==> config.mk <==
export PLATFORM = asap7
export DESIGN_NAME = hazard_scheduler
export DESIGN_NICKNAME = d
export VERILOG_FILES = /design/src/rtl/hazard_scheduler.sv
export SDC_FILE = /design/constraint.sdc
export NUM_CORES = 1
export LEC_CHECK = 0
export BUFFER_PORTS_ARGS = -buffer_cell BUFx2_ASAP7_75t_R
export CAP_MARGIN = 20
export CELL_PAD_IN_SITES_DETAIL_PLACEMENT = 1
export CELL_PAD_IN_SITES_GLOBAL_PLACEMENT = 2
export CORE_MARGIN = 1
export CORE_UTILIZATION = 33
export CORNER = TC
export CTS_CLUSTER_DIAMETER = 20
export DETAILED_ROUTE_END_ITERATION = 8
export GPL_ROUTABILITY_DRIVEN = 0
export PLACE_DENSITY_LB_ADDON = 0.1
export SETUP_SLACK_MARGIN = 5.0
export SYNTH_ARGS = -nofsm -noshare
export SYNTH_HDL_FRONTEND = slang
export SYNTH_SLANG_ARGS = --single-unit
==> constraint.sdc <==
# times in ps, capacitances in fF
create_clock -name clk -period 360 [get_ports clk]
set_input_delay 18 -clock clk [delete_from_list [all_inputs] [get_ports clk]]
set_output_delay 18 -clock clk [all_outputs]
set_load 5 [all_outputs]
==> src/rtl/hazard_scheduler.sv <==
// Hazard controller for the 5-stage RV32 core: stall/flush of F/D/E, E-stage operand forwarding,
// and sequencing of the shared multi-cycle multiply/divide unit with its single pending destination.
module hazard_scheduler #(
    parameter int MUL_LATENCY = 4,
    parameter int REG_AW      = 5
) (
    input  logic              clk,
    input  logic              rst,
    input  logic [REG_AW-1:0] Rs1D,
    input  logic [REG_AW-1:0] Rs2D,
    input  logic              MulD,
    input  logic [REG_AW-1:0] Rs1E,
    input  logic [REG_AW-1:0] Rs2E,
    input  logic [REG_AW-1:0] RdE,
    input  logic [1:0]        ResultSrcE,
    input  logic              PCSrcE,
    input  logic              MulStartE,
    input  logic [REG_AW-1:0] RdM,
    input  logic [REG_AW-1:0] RdW,
    input  logic              RegWriteM,
    input  logic              RegWriteW,
    output logic              StallF,
    output logic              StallD,
    output logic              FlushD,
    output logic              FlushE,
    output logic [1:0]        ForwardAE,
    output logic [1:0]        ForwardBE,
    output logic              MulBusy,
    output logic              MulWbEn,
    output logic [REG_AW-1:0] MulWbRd,
    output logic              ErrOverlap
);

    localparam int            CW        = $clog2(MUL_LATENCY) + 1;
    localparam logic [CW-1:0] LAT_M1    = CW'(MUL_LATENCY - 1);
    localparam bit            ONE_CYCLE = (MUL_LATENCY == 1);

    typedef enum logic {
        S_IDLE,
        S_BUSY
    } state_e;

    state_e            state_q;
    logic [CW-1:0]     count_q;
    logic [REG_AW-1:0] pend_rd_q;
    logic [REG_AW-1:0] wb_rd_q;
    logic              busy_q;
    logic              wb_en_q;
    logic              err_q;

    logic              lw_stall;
    logic              mul_stall;
    logic              any_stall;

    // M-stage result is younger than W-stage, so it wins; x0 is hardwired and never forwarded.
    function automatic logic [1:0] fwd_sel(input logic [REG_AW-1:0] rs,
                                           input logic              we_m,
                                           input logic [REG_AW-1:0] rd_m,
                                           input logic              we_w,
                                           input logic [REG_AW-1:0] rd_w);
        if (we_m && (rd_m != '0) && (rd_m == rs)) begin
            return 2'b10;
        end else if (we_w && (rd_w != '0) && (rd_w == rs)) begin
            return 2'b01;
        end
        return 2'b00;
    endfunction

    assign ForwardAE = fwd_sel(Rs1E, RegWriteM, RdM, RegWriteW, RdW);
    assign ForwardBE = fwd_sel(Rs2E, RegWriteM, RdM, RegWriteW, RdW);

    assign lw_stall  = (ResultSrcE == 2'b01) && (RdE != '0) && ((RdE == Rs1D) || (RdE == Rs2D));
    assign mul_stall = busy_q && (MulD || ((pend_rd_q != '0) &&
                                           ((pend_rd_q == Rs1D) || (pend_rd_q == Rs2D))));
    assign any_stall = lw_stall || mul_stall;

    // A taken branch squashes whatever D holds, so holding F/D would only delay the redirect.
    assign StallF = any_stall && !PCSrcE;
    assign StallD = any_stall && !PCSrcE;
    assign FlushD = PCSrcE;
    assign FlushE = any_stall || PCSrcE;

    // Completion outputs are registered one cycle ahead so MulWbEn/MulWbRd come straight from flops.
    always_ff @(posedge clk) begin
        if (rst) begin
            state_q   <= S_IDLE;
            count_q   <= '0;
            pend_rd_q <= '0;
            wb_rd_q   <= '0;
            busy_q    <= 1'b0;
            wb_en_q   <= 1'b0;
            err_q     <= 1'b0;
        end else begin
            case (state_q)
                S_IDLE: begin
                    if (MulStartE) begin
                        state_q   <= S_BUSY;
                        count_q   <= LAT_M1;
                        pend_rd_q <= RdE;
                        busy_q    <= 1'b1;
                        wb_en_q   <= ONE_CYCLE;
                        wb_rd_q   <= ONE_CYCLE ? RdE : '0;
                    end
                end
                S_BUSY: begin
                    if (MulStartE) begin
                        err_q <= 1'b1;
                    end
                    if (count_q != '0) begin
                        count_q <= count_q - 1'b1;
                        wb_en_q <= (count_q == CW'(1));
                        wb_rd_q <= (count_q == CW'(1)) ? pend_rd_q : '0;
                    end else begin
                        state_q <= S_IDLE;
                        busy_q  <= 1'b0;
                        wb_en_q <= 1'b0;
                        wb_rd_q <= '0;
                    end
                end
                default: begin
                    state_q <= S_IDLE;
                    busy_q  <= 1'b0;
                    wb_en_q <= 1'b0;
                end
            endcase
        end
    end

    assign MulBusy    = busy_q;
    assign MulWbEn    = wb_en_q;
    assign MulWbRd    = wb_rd_q;
    assign ErrOverlap = err_q;

endmodule

==> run_results.csv, run 1 <==
group,metric,value,unit
worst_setup_path,rr_endpoint,"count_q[2]",
place,dp_hpwl,413.8,um
cts,ctsResizeCount,0,
worst_setup_path,cp_max_fo,5,
synth,syn_avg_cell_area,0.1330,sq um
floorplan,num_io_pins,60,
sta,slew_headroom,0.6627,
global_route,grt_pass1_vias,1640,
outcome,status,"finished, final reports clean",
worst_setup_path,crit_type,"reg -> out",
synth,synth_warnings,1,
global_route,grtUsagem3,0.1393,
synth,synth.top_cell.area_share,0.3326,
power_and_ir_drop,power_density,6369,mW/mm^2
synth,synthTopCellsByArea,"XNOR2x2, DFFHQNx1, NAND2x1, INVx1, OAI22x1",
worst_setup_path,end_kind,"primary output",
global_route,grt_pass1_wl,753,um
drt,routed_via_density,5.838,
synth,synth_seq_area_share,0.2570,
drt,routed_wirelength,474,um
worst_setup_path,crit_arrival,310,ps
synth,synth_area,19.29,sq um
floorplan,start_util,0.3351,
power_and_ir_drop,p_leak,0.02022,uW
sta,tns,0,ps
floorplan,die_w,9.645,um
sta,fin_hold_ws,3.061,ps
sta,min_period,327.9,ps
cts,clk_pin_slew,33,ps
finish,final_nets,248,
cts,htree_levels,1,
drt,wirelength_m2,165,um
cts,clk_root_buffer_cell,"BUFx2",
synth,yosysTopAreaCell,"XNOR2x2",
drt,wl_m3,236,um
worst_setup_path,setup.worst_path.start_class,"flip-flop",
synth,synth_cells,145,
cts,cts_buffers,3,
sta,hold_violations,0,
cts,clk_latency,46,ps
drt,vias,1512,
power_and_ir_drop,finalPower,161.0,uW
finish,syn_to_final_growth,31.07,%
worst_hold_path,min_path_type,"in -> reg",
worst_setup_path,critPathCapture,"StallF",
worst_setup_path,r2r_setup_slack,142,ps
cts,cts_tree,"built",
finish,drive_gt1_frac,0.6108,
worst_setup_path,reg2reg_from,"state_q",
cts,clk_path_buf_depth,2,
sta,setup_violations,0,
drt,route.detailed.drc,0,
drt,wire_per_inst,1.830,um
power_and_ir_drop,peakVddDrop,0.001612,V
synth,ys_ff_latch,17,
synth,syn_nets,189,
sta,finalClockSkew,4.530,ps
drt,m4_length,37,um
sta,maxSlewViolCount,0,
worst_setup_path,reg2reg_depth,4,
drt,drt_iter0_drc,11,
worst_setup_path,setup.worst_path.start,"pend_rd_q[1]",
sta,fin_crit_sh,0.9109,
sta,max_freq,3.050,GHz
global_route,grt_max_degree,14,
drt,postRouteAntennaNets,0,
drt,first_pass_iters,3,
worst_setup_path,required,342,ps
sta,worstMarginPinSlew,107.9,ps
cts,cts_num_sinks,17,
floorplan,fp.coreArea,57.56,sq um
global_route,overflow,0,
finish,diodes,0,
global_route,grt_usage,0.06637,
global_route,use_m2,0.1263,
place,io_buffer_count,59,
global_route,grt.busiest_layer,"M3",
floorplan,fp.dieH,9.645,um
global_route,globalRoutem4Util,0.02857,
floorplan,rows,28,
flow_run,maxCapViolCount,0,
sta,rsz0062_at_grt,"no",
floorplan,die_area,93.03,sq um
synth,ys_types,21,
## sequential cells by signal, indices dropped and copies added (netlist names)
name and flops:
state_q 1, MulWbRd 5, ErrOverlap 1, count_q 3, MulBusy 1, pend_rd_q 5, MulWbEn 1
## worst max-delay path: stages (launching register included)
cell and delay (ps):
DFFHQNx1 78, XNOR2x2 45, OR5x1 50, AOI21x1 15, OA21x2 24, OA21x2 23
BUFx2 28
## worst min path at each step
stage	start	endpoint	slack [ps]	cells past startpoint
2_1_floorplan	rst	MulBusy	13	1
3_3_place_gp	rst	MulBusy	41	2
3_5_place_dp	rst	MulBusy	41	2
4_1_cts	rst	MulBusy	3	3
5_1_grt	rst	MulBusy	3	3
6_report	rst	MulBusy	3	3
## where the power goes
part / switching (uW) / leakage [uW] / total, uW / internal, uW
Clock: 18.7 / 0.000512 / 38.9 / 20.2
Combinational: 24.2 / 0.0159 / 58.1 / 33.9
Sequential: 4.35 / 0.00380 / 64.0 / 59.7
## metal layers
| metal | share of wire | vias to the layer above |
|---|---|---|
| M7 | 0 | - |
| M6 | 0 | 0 |
| M5 | 0.072 | 0 |
| M4 | 0.078 | 38 |
| M3 | 0.50 | 83 |
| M2 | 0.35 | 785 |
| M1 | - | 606 |
## Yosys cell counts
cell type	instances
XNOR2x2	40
DFFHQNx1	17
INVx1	17
NAND2x1	9
OA21x2	7
AND2x2	6
AND3x1	6
BUFx2	6
AND5x1	5
OA211x2	5
OAI22x1	5
NOR2x1	4
OR4x1	4
AO21x1	3
OR5x1	3
AND4x1	2
AOI21x1	2
AOI221x1	1
OR2x2	1
OR3x1	1
OR3x2	1
## layout make-up
class / instances / area [sq um]
fillers: 411 / 32.28
multi-input cells: 105 / 13.15
flip-flops and latches: 17 / 4.957
repair buffers: 60 / 4.374
well taps: 56 / 1.633
inverters: 17 / 0.7436
clock buffers: 4 / 0.4228
## placed cells by master, fill, tap and decap left out, drive strengths merged
| cell | count |
|---|---|
| AOI21 | 2 |
| OR5 | 3 |
| NAND2 | 9 |
| OA21 | 7 |
| OR2 | 1 |
| OA211 | 5 |
| AO21 | 3 |
| OR3 | 2 |
| AND4 | 2 |
| AND5 | 5 |
| DFFHQN | 17 |
| INV | 17 |
| BUF | 64 |
| XNOR2 | 40 |
| AND2 | 6 |
| OR4 | 4 |
| AND3 | 6 |
| AOI221 | 1 |
| NOR2 | 4 |
| OAI22 | 5 |
## timing repair
item,4_1_cts,5_1_grt
endpoints found under the hold margin,3,0
setup buffers,0,0
hold buffers,1,0
## stage by stage
step           cells  utilization  setup slack [ps]  instance area, sq um
4_1_cts          259       0.4392             30.82                 25.28
5_1_grt          259       0.4392             22.69                 25.28
2_1_floorplan    145            -             85.98                 19.29
3_5_place_dp     254       0.4306             87.39                 24.79
6_report         259       0.4392             32.09                 25.28
3_3_place_gp     254       0.4306             92.89                 24.79
## logic make-up after synthesis
kind of cell	Yosys count	synth area share
AOI/OAI and AO/OA	23	0.1413
buffers and inverters	23	0.06122
xor gates and xnor gates	40	0.3326
and+or+nand+nor	42	0.2079
DFF	17	0.2570
(Power assumes the default switching activity.)
==> run 2, diff against run 1 <==
--- a/config.mk
+++ b/config.mk
@@ -5,12 +5,14 @@
 export SDC_FILE = /design/constraint.sdc
 export NUM_CORES = 1
 export LEC_CHECK = 0
+export ABC_AREA = 0
 export BUFFER_PORTS_ARGS = -buffer_cell BUFx2_ASAP7_75t_R
 export CAP_MARGIN = 20
 export CELL_PAD_IN_SITES_DETAIL_PLACEMENT = 1
 export CELL_PAD_IN_SITES_GLOBAL_PLACEMENT = 2
+export CORE_ASPECT_RATIO = 0.8
 export CORE_MARGIN = 1
-export CORE_UTILIZATION = 33
+export CORE_UTILIZATION = 30
 export CORNER = TC
 export CTS_CLUSTER_DIAMETER = 20
 export DETAILED_ROUTE_END_ITERATION = 8
==> constraint.sdc (replaced) <==
# times in ps, capacitances in fF
create_clock -name clk -period 305 [get_ports clk]
set_input_delay 15.25 -clock clk [delete_from_list [all_inputs] [get_ports clk]]
set_output_delay 15.25 -clock clk [all_outputs]
set_load 5 [all_outputs]
==> run 2 against run 1 <==
Net effect:
- register-to-register slack worse by 54 ps
- sequential share of layout area fell by 0.62 points
- combinational power rose by 27%
- core utilization decreased by 1.9 points
- clock power is 68% higher
- critical path type unchanged
- critical endpoint is now StallD
- largest power group unchanged
==> run_results.csv, run 2 (synthesis results as in run 1) <==
group,metric,value,unit
outcome,status,"finished, final reports clean",
sta,worstMarginPinSlew,108.4,ps
cts,cts_buffers,3,
sta,rsz0062_at_grt,"yes",
finish,diodes,0,
sta,maxSlewViolCount,0,
sta,finalWorstSetupSlack,3.703,ps
flow_run,maxCapViolCount,0,
place,dp_slack,38.64,ps
finish,seqCellArea,4.986,sq um
power_and_ir_drop,seqPwrFrac,0.348,
drt,first_pass_iters,2,
worst_setup_path,path_cells,"XNOR2x2, OR5x1, AOI21x1, OA21x2, OA21x2, BUFx6f",
worst_setup_path,required,290,ps
finish,syn_to_final_growth,36.13,%
sta,finalClockSkew,3.877,ps
worst_setup_path,crit_type,"reg -> out",
power_and_ir_drop,sw_frac_of_total,0.2678,
power_and_ir_drop,power_frac_comb,0.345,
sta,setup_violations,0,
cts,htree_levels,1,
worst_setup_path,crit_arrival,286,ps
cts,clk_pin_slew,34,ps
floorplan,num_io_pins,60,
finish,final_nets,256,
power_and_ir_drop,internal_power,156.5,uW
finish,layout_common_cells,"BUFx2, XNOR2x2, INVx1",
worst_setup_path,reg2reg_depth,4,
drt,drt_iter0_drc,40,
place,dp_hpwl,417.7,um
finish,final_area,26.26,sq um
cts,clk_root_buffer_cell,"BUFx2",
worst_setup_path,cp_slowest_cell,"DFFHQNx1",
drt,routed_via_density,5.726,
floorplan,rows,26,
sta,slew_headroom,0.6614,
drt,postRouteAntennaNets,0,
worst_hold_path,min_path_type,"in -> reg",
cts,cts_tree,"built",
power_and_ir_drop,clockPowerShare,0.307,
drt,vias,1506,
power_and_ir_drop,p_sw,57.26,uW
finish,fill_cells,408,
finish,multi_input_comb_area,13.15,sq um
global_route,grt_max_degree,14,
floorplan,start_util,0.3084,
power_and_ir_drop,p_leak,0.02222,uW
worst_setup_path,end_kind,"primary output",
worst_setup_path,setup.worst_path.start_class,"flip-flop",
floorplan,fp.coreArea,62.55,sq um
floorplan,fp.dieH,9.172,um
sta,fin_hold_ws,4.191,ps
finish,drive_gt1_frac,0.6351,
place,placed_area,24.67,sq um
global_route,overflow,0,
worst_hold_path,whs_path_depth,2,
place,io_buffer_count,59,
cts,clk_path_buf_depth,2,
finish,layout_commonest_cell,"BUFx2",
drt,route.detailed.drc,0,
drt,wire_per_inst,1.878,um
power_and_ir_drop,power_density,8141,mW/mm^2
floorplan,die_area,100.6,sq um
worst_setup_path,crit_top_cell,"OA21x2",
global_route,grt_pass1_wl,792,um
cts,clk_latency,46,ps
worst_setup_path,cpPeakStageDelay,68,ps
worst_setup_path,cp_max_fo,3,
sta,hold_violations,0,
floorplan,die_w,10.97,um
sta,fin_crit_sh,0.9879,
global_route,grt_usage,0.06079,
sta,min_period,301.3,ps
global_route,grt_pass1_vias,1561,
sta,max_freq,3.319,GHz
cts,cts_num_sinks,17,
power_and_ir_drop,peakVddDrop,0.002244,V
drt,routed_wirelength,494,um
run 2: changes by cell type in the layout (fill, tap and decap cells not counted):
cell	previous run	this run
DFFHQNx2	0	2
BUFx24	0	1
BUFx2	63	62
BUFx3	0	7
BUFx6f	0	2
BUFx10	1	0
DFFHQNx1	17	15
run 2: routing by layer:
metal / part of all wire / wire length (um) / vias to the layer above / track usage
M5: 0.057 / 28 / 0 / 0.02357
M2: 0.48 / 235 / 780 / 0.1493
M7: 0 / 0 / - / 0
M6: 0 / 0 / 0 / 0
M1: - / - / 622 / -
M4: 0.065 / 32 / 29 / 0.02307
M3: 0.40 / 198 / 75 / 0.1016
run 2: timing repair:
item                                    CTS  global route
pin swaps                                 5             2
hold endpoints to repair                  4             2
gates resized for setup                   9             0
gates cloned                              0             0
setup buffers                             5             1
hold buffers                              2             1
endpoints found under the setup margin    3             3
run 2: worst paths after layout:
| check | startpoint | to | slack, ps |
|---|---|---|---|
| setup / recovery | pend_rd_q[0] | StallD | 4 |
| hold / removal | RdE[4] | pend_rd_q[4] | 4 |
| setup reg to reg | state_q | count_q[2] | 88 |
| hold reg to reg | MulBusy | MulBusy | 64 |
run 2: power groups by stage:
stage | clock [uW] | combinational [uW] | sequential [uW]
2_1_floorplan | 0 | 48.5 | 77.7
3_3_place_gp | 0 | 67.6 | 78.3
3_5_place_dp | 0 | 68.4 | 78.5
4_1_cts | 66.4 | 73.6 | 74.5
5_1_grt | 68.7 | 77.1 | 74.8
6_report | 65.5 | 73.9 | 74.4
run 2: critical path, delay by kind of cell (launching register included):
kind / cells / cell delay, ps
flip-flops: 1 / 68
XOR/XNOR: 1 / 40
buffers and inverters: 1 / 20
AO/OA/AOI/OAI: 3 / 62
AND/OR/NAND/NOR: 1 / 49
run 2: per-stage QoR:
stage | TNS [ps] | power (uW) | utilization | instances
floorplan | 0 | 126.2 | - | 145
global placement | 0 | 145.8 | 0.3944 | 250
detailed placement | 0 | 146.9 | 0.3944 | 250
CTS | -3.881 | 214.5 | 0.4172 | 261
global route | -15.89 | 220.5 | 0.4198 | 263
finish | 0 | 213.8 | 0.4198 | 263
run 2: final cells by class:
| cell class | count | area share |
|---|---|---|
| flip-flops and latches | 17 | 0.1899 |
| well taps | 52 | 0.05775 |
| clock buffers | 4 | 0.02499 |
| multi-input cells | 105 | 0.5008 |
| inverters | 17 | 0.02832 |
| repair buffers | 68 | 0.1982 |
==> run 3, diff against run 2 <==
--- a/config.mk
+++ b/config.mk
@@ -12,7 +12,7 @@
 export CELL_PAD_IN_SITES_GLOBAL_PLACEMENT = 2
 export CORE_ASPECT_RATIO = 0.8
 export CORE_MARGIN = 1
-export CORE_UTILIZATION = 30
+export CORE_UTILIZATION = 27
 export CORNER = TC
 export CTS_CLUSTER_DIAMETER = 20
 export DETAILED_ROUTE_END_ITERATION = 8
==> constraint.sdc (replaced) <==
# times in ps, capacitances in fF
create_clock -name clk -period 250 [get_ports clk]
set_input_delay 12.5 -clock clk [delete_from_list [all_inputs] [get_ports clk]]
set_output_delay 12.5 -clock clk [all_outputs]
set_load 5 [all_outputs]
==> run 3 against run 2 <==
Net effect:
- the run now ends with setup timing unresolved
- non-clock buffer count is 5 higher
- worst hold slack worse by 2.6 ps
- via count is 0.66% higher
- wire length is 0.20% higher
- largest cell class unchanged
- highest routed layer unchanged
==> run_results.csv, run 3 (synthesis results as in run 1) <==
group,metric,value,unit
sta,finalWorstSetupSlack,-49.80,ps
cts,cts_tree,"built",
drt,routed_via_density,5.615,
worst_setup_path,crit_type,"reg -> out",
finish,layout_commonest_cell,"BUFx2",
sta,fin_crit_sh,1.199,
sta,finalClockSkew,3.333,ps
floorplan,fp.dieH,9.560,um
global_route,grt_usage,0.05746,
flow_run,maxCapViolCount,0,
outcome,status,"finished, violations left",
drt,drt_iter0_drc,27,
drt,m4_length,37,um
global_route,grt_max_degree,14,
finish,layout_common_cells,"BUFx2, XNOR2x2, DFFHQNx1, INVx1, BUFx3",
power_and_ir_drop,sw_frac_of_total,0.2691,
cts,clk_root_buffer_cell,"BUFx2",
drt,wirelength_m2,204,um
worst_hold_path,min_path_type,"in -> reg",
worst_setup_path,end_kind,"primary output",
drt,routed_wirelength,495,um
finish,syn_to_final_growth,39.68,%
sta,tns,-138.2,ps
place,placed_area,25.25,sq um
drt,first_pass_iters,3,
sta,fin_hold_ws,1.558,ps
sta,slew_headroom,0.7642,
power_and_ir_drop,power_density,9843,mW/mm^2
worst_setup_path,cp_max_fo,3,
global_route,grt_pass1_vias,1633,
floorplan,rows,27,
cts,cts_num_sinks,17,
drt,route.detailed.drc,0,
floorplan,die_area,109.5,sq um
drt,wire_per_inst,1.833,um
finish,final_area,26.94,sq um
finish,final_nets,261,
power_and_ir_drop,clockPowerShare,0.303,
sta,max_freq,3.336,GHz
power_and_ir_drop,p_leak,0.02290,uW
sta,setup_violations,3,
global_route,grt_pass1_wl,797,um
floorplan,start_util,0.2816,
sta,rsz0062_at_grt,"yes",
sta,maxSlewViolCount,0,
worst_setup_path,crit_arrival,287,ps
worst_setup_path,crit_top_cell,"OA21x2",
global_route,overflow,0,
place,io_buffer_count,59,
cts,htree_levels,1,
sta,worstMarginPinSlew,75.45,ps
drt,postRouteAntennaNets,0,
cts,cts_buffers,3,
power_and_ir_drop,power_frac_comb,0.356,
finish,fill_cells,430,
floorplan,die_w,11.45,um
cts,clk_latency,46,ps
drt,vias,1516,
worst_setup_path,setup.worst_path.start_class,"flip-flop",
finish,diodes,0,
worst_setup_path,cp_slowest_cell,"DFFHQNx1",
power_and_ir_drop,seqPwrFrac,0.341,
power_and_ir_drop,internal_power,193.8,uW
cts,clk_pin_slew,34,ps
sta,hold_violations,0,
place,dp_hpwl,422.3,um
power_and_ir_drop,finalPower,265.2,uW
power_and_ir_drop,peakVddDrop,0.003464,V
drt,wl_m3,220,um
worst_setup_path,path_cells,"XNOR2x2, OR5x1, AOI21x1, OA21x2, OA21x2, BUFx6f",
place,dp_slack,0.9668,ps
cts,clk_path_buf_depth,2,
worst_setup_path,cpPeakStageDelay,69,ps
outcome,violations,"setup timing",
sta,min_period,299.8,ps
floorplan,num_io_pins,60,
power_and_ir_drop,p_sw,71.37,uW
worst_setup_path,required,238,ps
finish,drive_gt1_frac,0.6389,
floorplan,fp.coreArea,68.50,sq um
## run 3: changes by cell type in the layout (fill, tap and decap cells not counted), sizes merged
cell	change
BUF	+5
## run 3: worst paths after layout
check	startpoint	end	slack, ps	cells after the start
worst max-delay path	pend_rd_q[1]	StallD	-50	6
worst min-delay path	RdE[3]	pend_rd_q[3]	2	2
worst max register to register	count_q[2]	MulWbRd[4]	38	4
worst min register to register	MulWbRd[1]	MulWbRd[1]	68	2
## run 3: routing by layer
metal	part of all wire	track usage
M2	0.41	0.1250
M3	0.44	0.1100
M4	0.075	0.02095
M5	0.063	0.02447
M6	0	0
M7	0	0
## run 3: layout make-up
| class | count | area, sq um | share of cell area |
|---|---|---|---|
| multi-input cells | 105 | 13.33 | 0.4946 |
| inverters | 17 | 0.7436 | 0.02760 |
| repair buffers | 73 | 5.686 | 0.2110 |
| flip-flops and latches | 17 | 4.957 | 0.1840 |
| clock buffers | 4 | 0.6561 | 0.02435 |
| well taps | 54 | 1.575 | 0.05844 |
## run 3: power by group through the flow
stage	clock network (uW)	logic (uW)	registers [uW]
floorplan	0	59.5	94.7
global placement	0	87.6	93.7
detailed placement	0	88.7	93.9
CTS	81.0	94.7	90.3
global route	83.2	98.7	90.6
finish	80.4	94.5	90.3
## run 3: critical path, delay by kind of cell, from the launching register on
| kind | cells | cell delay (ps) |
|---|---|---|
| and+or+nand+nor | 1 | 49 |
| DFF | 1 | 69 |
| buffers and inverters | 1 | 21 |
| xor gates and xnor gates | 1 | 40 |
| AOI/OAI and AO/OA | 3 | 61 |
## run 3: per-stage QoR
step             util  cells
2_1_floorplan       -    145
3_3_place_gp   0.3687    258
3_5_place_dp   0.3687    258
4_1_cts        0.3923    269
5_1_grt        0.3934    270
6_report       0.3934    270
## run 3: repair_timing
action | in CTS | in global routing
endpoints found under the setup margin | 3 | 3
pin swaps | 7 | 9
setup buffers | 4 | 0
hold buffers | 3 | 1
hold endpoints to repair | 4 | 1
resized for setup | 10 | 0
